## config.mk

```make
export PLATFORM = ihp-sg13g2
export DESIGN_NAME = iir_coef_scheduler
export DESIGN_NICKNAME = d
export VERILOG_FILES = /design/src/rtl/iir_coef_scheduler.sv
export SDC_FILE = /design/constraint.sdc
export NUM_CORES = 1
export LEC_CHECK = 0
export BUFFER_PORTS_ARGS = -buffer_cell sg13g2_buf_2
export CORE_ASPECT_RATIO = 1.75
export CORE_UTILIZATION = 61
export CTS_BUF_LIST = sg13g2_buf_2
export CTS_CLUSTER_SIZE = 8
export DETAILED_ROUTE_END_ITERATION = 16
export PLACE_DENSITY = 0.85
export SLEW_MARGIN = 10
export SYNTH_ARGS = -nofsm -noshare
export SYNTH_HDL_FRONTEND = slang
export SYNTH_SLANG_ARGS = --single-unit
```

## constraint.sdc

```tcl
create_clock -name clk -period 2.93 [get_ports clk]
set_clock_uncertainty 0.05 [all_clocks]
set_input_delay 0.293 -clock clk [delete_from_list [all_inputs] [get_ports clk]]
set_output_delay 0.293 -clock clk [all_outputs]
set_load 0.02 [all_outputs]
```

## src/rtl/iir_coef_scheduler.sv

```systemverilog
// Coefficient bank manager for a biquad cascade: shadow bank written by the host, active bank swapped at a sample boundary.
// Latency: the swap occurs one cycle after the first lrclk strobe that follows the commit; o_coef updates on the edge leaving SWAP.
// Backpressure: o_wr_ready is low while a commit is pending; rejected writes and commits pulse o_wr_err for one cycle.
module iir_coef_scheduler #(
    parameter int NUM_SECT     = 4,
    parameter int MUTE_SAMPLES = 8,
    parameter int UNITY        = 32768
) (
    input  logic                    clk,
    input  logic                    i_rst,
    input  logic                    lrclk_posedge,
    input  logic                    i_enable,
    input  logic                    i_wr_en,
    input  logic [2:0]              i_wr_sect,
    input  logic [2:0]              i_wr_idx,
    input  logic [17:0]             i_wr_data,
    output logic                    o_wr_ready,
    input  logic                    i_commit,
    input  logic                    i_flush,
    output logic [NUM_SECT*90-1:0]  o_coef,
    output logic                    o_iir_valid,
    output logic                    o_mute,
    output logic                    o_busy,
    output logic                    o_wr_err
);

    localparam int          CW      = (MUTE_SAMPLES > 0) ? $clog2(MUTE_SAMPLES + 1) : 1;
    localparam logic [3:0]  NS      = 4'(NUM_SECT);
    localparam logic [17:0] UNITY_C = 18'(UNITY);

    typedef enum logic [1:0] {IDLE, ARMED, SWAP, MUTE} state_t;

    state_t          state_q, state_n;
    logic            flush_q, flush_n;
    logic [CW-1:0]   mute_cnt_q, mute_cnt_n;
    logic            wr_err_n;
    logic            wr_ok;
    logic            wr_accept;
    logic [17:0]     shadow_q [NUM_SECT][5];
    logic [17:0]     active_q [NUM_SECT][5];

    assign wr_ok      = ({1'b0, i_wr_sect} < NS) && (i_wr_idx <= 3'd4);
    assign wr_accept  = i_wr_en && wr_ok && ((state_q == IDLE) || (state_q == MUTE));
    assign o_wr_ready = (state_q == IDLE) || (state_q == MUTE);
    assign o_mute     = (state_q == MUTE);
    assign o_busy     = (state_q != IDLE);

    // Next-state logic: commit arming, strobe-aligned swap, mute countdown, write/commit rejection
    always_comb begin
        state_n    = state_q;
        flush_n    = flush_q;
        mute_cnt_n = mute_cnt_q;
        wr_err_n   = 1'b0;
        case (state_q)
            IDLE: begin
                if (i_wr_en && !wr_ok) wr_err_n = 1'b1;
                if (i_commit) begin
                    flush_n = i_flush;
                    state_n = ARMED;
                end
            end
            ARMED: begin
                if (i_wr_en) wr_err_n = 1'b1;
                if (lrclk_posedge) state_n = SWAP;
            end
            SWAP: begin
                if (i_wr_en) wr_err_n = 1'b1;
                if (flush_q && (MUTE_SAMPLES > 0)) begin
                    mute_cnt_n = CW'(MUTE_SAMPLES);
                    state_n    = MUTE;
                end else begin
                    state_n = IDLE;
                end
            end
            MUTE: begin
                if ((i_wr_en && !wr_ok) || i_commit) wr_err_n = 1'b1;
                if (lrclk_posedge) begin
                    mute_cnt_n = mute_cnt_q - 1'b1;
                    if (mute_cnt_q <= CW'(1)) state_n = IDLE;
                end
            end
            default: state_n = IDLE;
        endcase
    end

    // Control registers; the section valid is dropped for the single SWAP cycle of a flushing commit
    always_ff @(posedge clk) begin
        if (i_rst) begin
            state_q     <= IDLE;
            flush_q     <= 1'b0;
            mute_cnt_q  <= '0;
            o_wr_err    <= 1'b0;
            o_iir_valid <= 1'b0;
        end else begin
            state_q     <= state_n;
            flush_q     <= flush_n;
            mute_cnt_q  <= mute_cnt_n;
            o_wr_err    <= wr_err_n;
            o_iir_valid <= i_enable && !((state_n == SWAP) && flush_q);
        end
    end

    // Shadow bank: host writes land here; out-of-range or blocked writes are simply not matched
    always_ff @(posedge clk) begin
        for (int s = 0; s < NUM_SECT; s++) begin
            for (int k = 0; k < 5; k++) begin
                if (i_rst) begin
                    shadow_q[s][k] <= (k == 0) ? UNITY_C : 18'd0;
                end else if (wr_accept && (i_wr_sect == 3'(s)) && (i_wr_idx == 3'(k))) begin
                    shadow_q[s][k] <= i_wr_data;
                end
            end
        end
    end

    // Active bank: only ever reloaded on the edge that leaves SWAP
    always_ff @(posedge clk) begin
        for (int s = 0; s < NUM_SECT; s++) begin
            for (int k = 0; k < 5; k++) begin
                if (i_rst) begin
                    active_q[s][k] <= (k == 0) ? UNITY_C : 18'd0;
                end else if (state_q == SWAP) begin
                    active_q[s][k] <= shadow_q[s][k];
                end
            end
        end
    end

    // Flatten the active bank: per section {a3,a2,b3,b2,b1}, b1 in the LSBs
    for (genvar gs = 0; gs < NUM_SECT; gs++) begin : g_sect
        for (genvar gk = 0; gk < 5; gk++) begin : g_coef
            assign o_coef[gs*90 + gk*18 +: 18] = active_q[gs][gk];
        end
    end

endmodule

```

==> flow_metrics.py, run 1 <==
metrics = {
    "critical_path": {
        "path_class": "reg -> reg",
        "cpMostUsedCell": "buf_1",
        "endpoint": "shadow_q[1][49]$_SDFFCE_PN0P_",
        "r2r.worst_path.cells": 6,
        "critPathMaxStageDelay_ns": 0.34,
        "critPathSlowestCell": "and4_1",
        "crit_buf_inv": 2,
        "ff2ff_setup_slack_ns": 0.96,
        "crit_fanout": 8,
        "path_delay_family": "simple AND/OR/NAND/NOR gates",
        "crit_start": "state_q[1]$_SDFF_PP0_",
        "cp-start-kind": "flip-flop",
        "path_cells": "xor2_1 > nor4_2 > and4_1 > buf_1 > buf_1 > mux2_1",
        "cp-end-kind": "flip-flop",
        "reg2reg_to": "shadow_q[1][49]$_SDFFCE_PN0P_",
        "cp.arrival_ns": 2.44,
        "r2r-start": "state_q[1]$_SDFF_PP0_",
        "worstPathRequired_ns": 3.39,
        "path_depth": 6,
    },
    "pwr": {
        "ir_drop_v": 0.003550,
        "p_leak_nw": 1804,
        "p_seq_share_pct": 75.2,
        "power.density_nw_per_um2": 270.0,
        "internal_power_mw": 14.95,
        "p_comb_share_pct": 2.8,
        "switching_share_pct": 15.88,
        "power.net_switching_mw": 2.823,
        "power_frac_clock_pct": 22.0,
    },
    "synthesis": {
        "seq_area_frac_synth_pct": 65.64,
        "syn_area_um2": 54420,
        "synth.area.top_cells": "dfrbpq_1 (66%), mux2_1 (11%), a22oi_1 (7.2%)",
        "synth_top_cell_area_share_pct": 65.64,
        "synth_commonest_cells": "dfrbpq_1 (729), inv_1 (370), a22oi_1 (361)",
        "yosysWarnings": 1,
        "synthFlopType": "dfrbpq_1",
        "synth_cell_type_count": 31,
        "synth_most_common_cell": "dfrbpq_1",
        "yosys.area.top_type": "dfrbpq_1",
        "avgSynthCellArea_um2": 21.69,
        "ys_ff_latch": 729,
        "syn_inst": 2509,
    },
    "clock_tree": {
        "cts_htree_levels": 5,
        "cts_root_buf": "buf_2",
        "postCtsHoldBufs": 28,
        "cts.clk_slew.worst_paths_ns": 0.06,
        "clock_latency_ns": 0.67,
        "cts_buffers": 196,
        "cts_resized": 0,
        "cts_tree": "built",
        "clockBufferDepth": 4,
        "cts_sinks": 729,
        "cts_setup_buffers": 0,
    },
    "route": {
        "wire_per_inst_um": 29.86,
        "wl_um": 119300,
        "drc": 0,
        "vias_per_cell": 5.521,
        "num_vias": 22050,
        "ant_nets": 0,
        "drtIter0Drc": 1352,
        "dr.pass1.iters": 5,
    },
    "die": {
        "die_w_um": 260.8,
        "tap_cells": 0,
        "core_um2": 88500,
        "start_util_pct": 61.49,
        "die_area_um2": 112200,
        "die_y_um": 430.1,
        "row_count": 104,
        "ioPinCount": 396,
    },
    "finish": {
        "syn_to_final_growth_pct": 20.96,
        "final_core_util_pct": 74.38,
        "n_antenna_cell": 0,
        "n_fill_cell": 3587,
        "drive_gt1_share_pct": 15.80,
        "final_nets": 3952,
    },
    "place": {
        "dp_hpwl_um": 91680,
        "place.gp.congestion": 0.5783,
        "numPortBuffers": 395,
    },
    "timing": {
        "max_freq_mhz": 506.5,
        "period_needed_ns": 1.974,
        "hold_viol_final": 0,
        "fin_crit_sh_pct": 67.39,
        "rsz0062_at_grt": "false",
        "maxSlewHeadroom_pct": 79.15,
        "drv_fanout": 1,
        "tightest_slew_ns": 0.5229,
        "finalSetupTns_ns": 0,
        "final_max_slew_viol_count": 0,
        "setup_viol": 0,
    },
    "status": {
        "status": "finished with violations",
        "violations": "max-fanout violations",
    },
    "grt": {
        "grt_max_degree": 17,
        "grt_overflow": 0,
        "grt_usage_pct": 13.56,
        "grt_pass1_vias": 22240,
        "antenna_found_initial": 0,
        "grt_pass1_wl_um": 174600,
    },
    "flow_run": {
        "maxCapViolCount": 0,
    },
    "worst_hold_path": {
        "hold_class": "in -> reg",
    },
}
-- worst reg2reg max path: stages (launching register included) --
cell and delay [ns]:
dfrbpq_1 0.24, xor2_1 0.26, nor4_2 0.27, and4_1 0.34, buf_1 0.24, buf_1 0.26
mux2_1 0.21
-- kinds of logic after synthesis --
family | after synthesis | synth area share, %
flops | 729 | 65.64
other cells | 1 | 0.01334
compound gates | 405 | 7.939
mux | 325 | 10.84
simple gates | 457 | 7.560
xor+xnor | 4 | 0.1067
buf+inv | 588 | 7.900
-- sequential cells by signal (all words and copies together) (netlist names) --
name,count
o_wr_err,1
o_iir_valid,1
flush_q,1
active_q,360
mute_cnt_q,4
state_q,2
shadow_q,360
-- through the flow --
stage          total power [mW]  area, µm²  hold WS [ns]  std cells  setup WS, ns
2_1_floorplan             13.90      59700        0.2122       3237         1.560
6_report                  17.78      65830        0.1362       3994        0.9555
4_1_cts                   17.67      65800       0.02735       3992        0.9776
3_3_place_gp              14.05      63080        0.2268       3693        0.9213
5_1_grt                   18.17      65830       0.02211       3994        0.8328
3_5_place_dp              14.06      63080        0.2364       3693        0.8087
-- cells in the final DEF, fill, tap and decap left out, types with 2 or more instances in the layout --
master | Yosys | routed
xor2_1 | 4 | 4
nor3_1 | 6 | 6
buf_1 | 91 | 268
nor4_1 | 5 | 5
inv_1 | 370 | 420
nor2b_1 | 326 | 326
and4_1 | 2 | 2
or2_1 | 3 | 3
nand2_1 | 48 | 48
mux2_1 | 325 | 325
nand2b_1 | 39 | 39
buf_2 | 81 | 611
o21ai_1 | 36 | 36
nor4_2 | 2 | 2
nand3b_1 | 2 | 2
dfrbpq_1 | 729 | 729
nor3_2 | 2 | 2
a22oi_1 | 361 | 361
and2_1 | 2 | 2
a21oi_1 | 7 | 7
dlygate4sd3_1 | 0 | 30
inv_2 | 1 | 12
nor2_1 | 13 | 13
nand3_1 | 4 | 4
tiehi | 1 | 729
buf_8 | 15 | 2
-- worst min-delay path by stage --
| stage | to | slack, ns | cells after the start | start |
|---|---|---|---|---|
| global route | shadow_q[2][7]$_SDFFCE_PN0P_ | 0.02 | 4 | i_wr_sect[1] |
| CTS | shadow_q[0][50]$_SDFFCE_PN0P_ | 0.03 | 4 | i_rst |
| finish | shadow_q[2][7]$_SDFFCE_PN0P_ | 0.14 | 4 | i_wr_sect[1] |
| detailed placement | active_q[3][88]$_SDFFCE_PN0P_ | 0.24 | 2 | shadow_q[3][88]$_SDFFCE_PN0P_ |
| global placement | active_q[0][87]$_SDFFCE_PN1P_ | 0.23 | 2 | shadow_q[0][87]$_SDFFCE_PN1P_ |
| floorplan | active_q[0][87]$_SDFFCE_PN1P_ | 0.21 | 2 | shadow_q[0][87]$_SDFFCE_PN1P_ |
-- power groups by stage --
stage	combinational [mW]	sequential [mW]	clock, mW
floorplan	0.292	13.6	0
global placement	0.432	13.6	0
detailed placement	0.440	13.6	0
CTS	0.466	13.4	3.83
global route	0.551	13.3	4.27
finish	0.498	13.4	3.91
-- final cells by class --
class | instances | area [µm²] | area share [%]
multi-input cells | 1191 | 14400 | 21.88
repair buffers | 703 | 6144 | 9.333
tie cells | 729 | 5291 | 8.037
flip-flops and latches | 729 | 35710 | 54.25
inverters | 371 | 2021 | 3.070
clock buffers | 209 | 1896 | 2.880
clock inverters | 62 | 362.9 | 0.5513
-- routing by layer --
metal   routed length (µm)  vias to the layer above  global-route usage (%)
Metal4                5235                        9                  0.6939
Metal5                  46                        -                       0
Metal3               49430                      664                   19.95
Metal1                   -                    11030                       -
Metal2               64540                    10340                   35.31
(Power assumes the default switching activity.)
==> inputs of run 2 (changes only) <==
CORE_UTILIZATION = 58   (was 61)
PLACE_DENSITY = 0.81   (was 0.85)
clock period = 1.86 ns   (was 2.93 ns; I/O delays follow)
==> flow_metrics.py, run 2 (same netlist as run 1, synthesis figures left out) <==
metrics = {
    "status": {
        "status": "finished with violations",
        "violations": "max-fanout violations",
    },
    "critical_path": {
        "crit_fanout": 7,
        "crit_start": "state_q[0]$_SDFF_PP0_",
        "cp-start-kind": "flip-flop",
        "worstPathRequired_ns": 2.35,
        "path_class": "reg -> reg",
        "r2r.worst_path.cells": 6,
        "cp.arrival_ns": 2.21,
        "ff2ff_setup_slack_ns": 0.14,
        "reg2reg_to": "shadow_q[3][70]$_SDFFCE_PN0P_",
        "r2r-start": "state_q[0]$_SDFF_PP0_",
        "cp-end-kind": "flip-flop",
    },
    "clock_tree": {
        "clockBufferDepth": 4,
        "cts_buffers": 195,
        "cts.clk_slew.worst_paths_ns": 0.06,
        "clock_latency_ns": 0.67,
        "cts_tree": "built",
        "cts_sinks": 729,
        "cts_root_buf": "buf_2",
        "cts_htree_levels": 5,
    },
    "worst_hold_path": {
        "hold_class": "in -> reg",
        "holdPathEnd": "shadow_q[3][75]$_SDFFCE_PN0P_",
        "hold_depth": 4,
        "hp-start": "i_wr_data[3]",
    },
    "route": {
        "drc": 0,
        "wire_per_inst_um": 29.56,
        "ant_nets": 0,
        "vias_per_cell": 5.430,
        "wl_um": 119900,
        "num_vias": 22030,
        "dr.pass1.iters": 5,
        "drtIter0Drc": 1427,
    },
    "place": {
        "place.gp.congestion": 0.5606,
        "numPortBuffers": 395,
        "place_area_um2": 63500,
        "dp_hpwl_um": 93340,
    },
    "timing": {
        "final_max_slew_viol_count": 0,
        "max_freq_mhz": 583.0,
        "finalSetupTns_ns": 0,
        "whs_ns": 0.1093,
        "tightest_slew_ns": 0.4736,
        "fin_crit_sh_pct": 92.21,
        "setup_viol": 0,
        "rsz0062_at_grt": "false",
        "period_needed_ns": 1.715,
        "drv_fanout": 1,
        "hold_viol_final": 0,
        "maxSlewHeadroom_pct": 81.11,
    },
    "grt": {
        "grt_pass1_wl_um": 176700,
        "antenna_found_initial": 2,
        "grt_overflow": 0,
        "grt_pass1_vias": 22440,
        "grt_usage_pct": 13.02,
        "grt_max_degree": 17,
    },
    "die": {
        "start_util_pct": 58.83,
        "ioPinCount": 396,
        "die_w_um": 266.6,
        "row_count": 106,
        "tap_cells": 0,
        "die_area_um2": 117300,
        "die_y_um": 440.2,
        "core_um2": 92510,
    },
    "pwr": {
        "power.density_nw_per_um2": 421.9,
        "power.net_switching_mw": 4.461,
        "p_leak_nw": 2024,
        "power_frac_clock_pct": 22.0,
        "p_comb_share_pct": 2.9,
        "ir_drop_v": 0.005995,
        "switching_share_pct": 15.91,
        "p_seq_share_pct": 75.1,
        "internal_power_mw": 23.58,
        "p_total_mw": 28.04,
    },
    "finish": {
        "syn_to_final_growth_pct": 22.13,
        "drive_gt1_share_pct": 16.37,
        "final_area_um2": 66460,
        "final_core_util_pct": 71.85,
        "top_regs": "active_q: 360 flops, shadow_q: 360 flops, mute_cnt_q: 4 flops",
        "n_antenna_cell": 0,
        "n_fill_cell": 3859,
        "final_nets": 4004,
        "final_cell_mix": "dfrbpq_1 (729), tiehi (729), buf_2 (636)",
    },
    "flow_run": {
        "maxCapViolCount": 0,
    },
}
-- run 2: cell types whose count changed in the layout (fill, tap and decap cells not counted) --
cell	previous run	this run
buf_4	1	8
inv_4	1	0
buf_2	611	636
buf_1	268	279
dlygate4sd3_1	30	38
buf_8	2	4
inv_1	420	431
-- run 2: worst max-delay path, cell delays in order, from the launching register on --
cell,delay [ns]
dfrbpq_1,0.26
xor2_1,0.13
buf_8,0.11
nor4_2,0.21
nand2_1,0.29
mux2_1,0.18
dlygate4sd3_1,0.38
-- run 2: stage by stage --
| stage | std cells | setup WS (ns) |
|---|---|---|
| global placement | 3735 | 0.1800 |
| CTS | 4055 | 0.06002 |
| floorplan | 3237 | 0.5139 |
| global route | 4057 | 0.08105 |
| detailed placement | 3736 | 0.1361 |
| finish | 4057 | 0.1448 |
-- run 2: worst max-delay path by stage --
stage                                          to  slack (ns)  cells after the start
floorplan           shadow_q[1][51]$_SDFFCE_PN0P_        0.51                      8
global placement    shadow_q[1][72]$_SDFFCE_PN0P_        0.18                      7
detailed placement  shadow_q[0][43]$_SDFFCE_PN0P_        0.14                      5
CTS                 shadow_q[3][70]$_SDFFCE_PN0P_        0.06                      5
global route        shadow_q[3][70]$_SDFFCE_PN0P_        0.08                      6
finish              shadow_q[3][70]$_SDFFCE_PN0P_        0.14                      6
-- run 2: power groups by stage --
stage                     clock network [mW]  registers [mW]  logic [mW]
after floorplan                            0            21.4       0.460
after detailed placement                   0            21.5       0.702
after CTS                               6.08            21.1       0.756
after global routing                    6.79            21.0       0.893
final                                   6.18            21.1       0.808
after global placement                     0            21.5       0.688
-- run 2: per-layer routing --
layer / track usage (%) / wire length, µm / part of all wire, % / up-vias
Metal1: - / - / - / 11140
Metal2: 33.83 / 64630 / 54 / 10260
Metal3: 19.34 / 50270 / 42 / 630
Metal4: 0.4492 / 4984 / 4.2 / 4
Metal5: 0 / 30 / 0.025 / -
-- run 2: cell type report --
type	count	area, µm²	share of cell area [%]
Sequential cell	729	35710	53.73
Multi-Input combinational cell	1191	14400	21.67
Clock buffer	209	1896	2.853
Timing Repair Buffer	756	6730	10.13
Clock inverter	72	411.9	0.6197
Tie cell	729	5291	7.960
Inverter	371	2021	3.041
-- run 2: what timing repair did --
action | 4_1_cts | 5_1_grt
hold buffers | 38 | 0
hold endpoints to repair | 139 | 0
gates resized for setup | 0 | 0
setup buffers | 0 | 2
setup endpoints to repair | 0 | 4
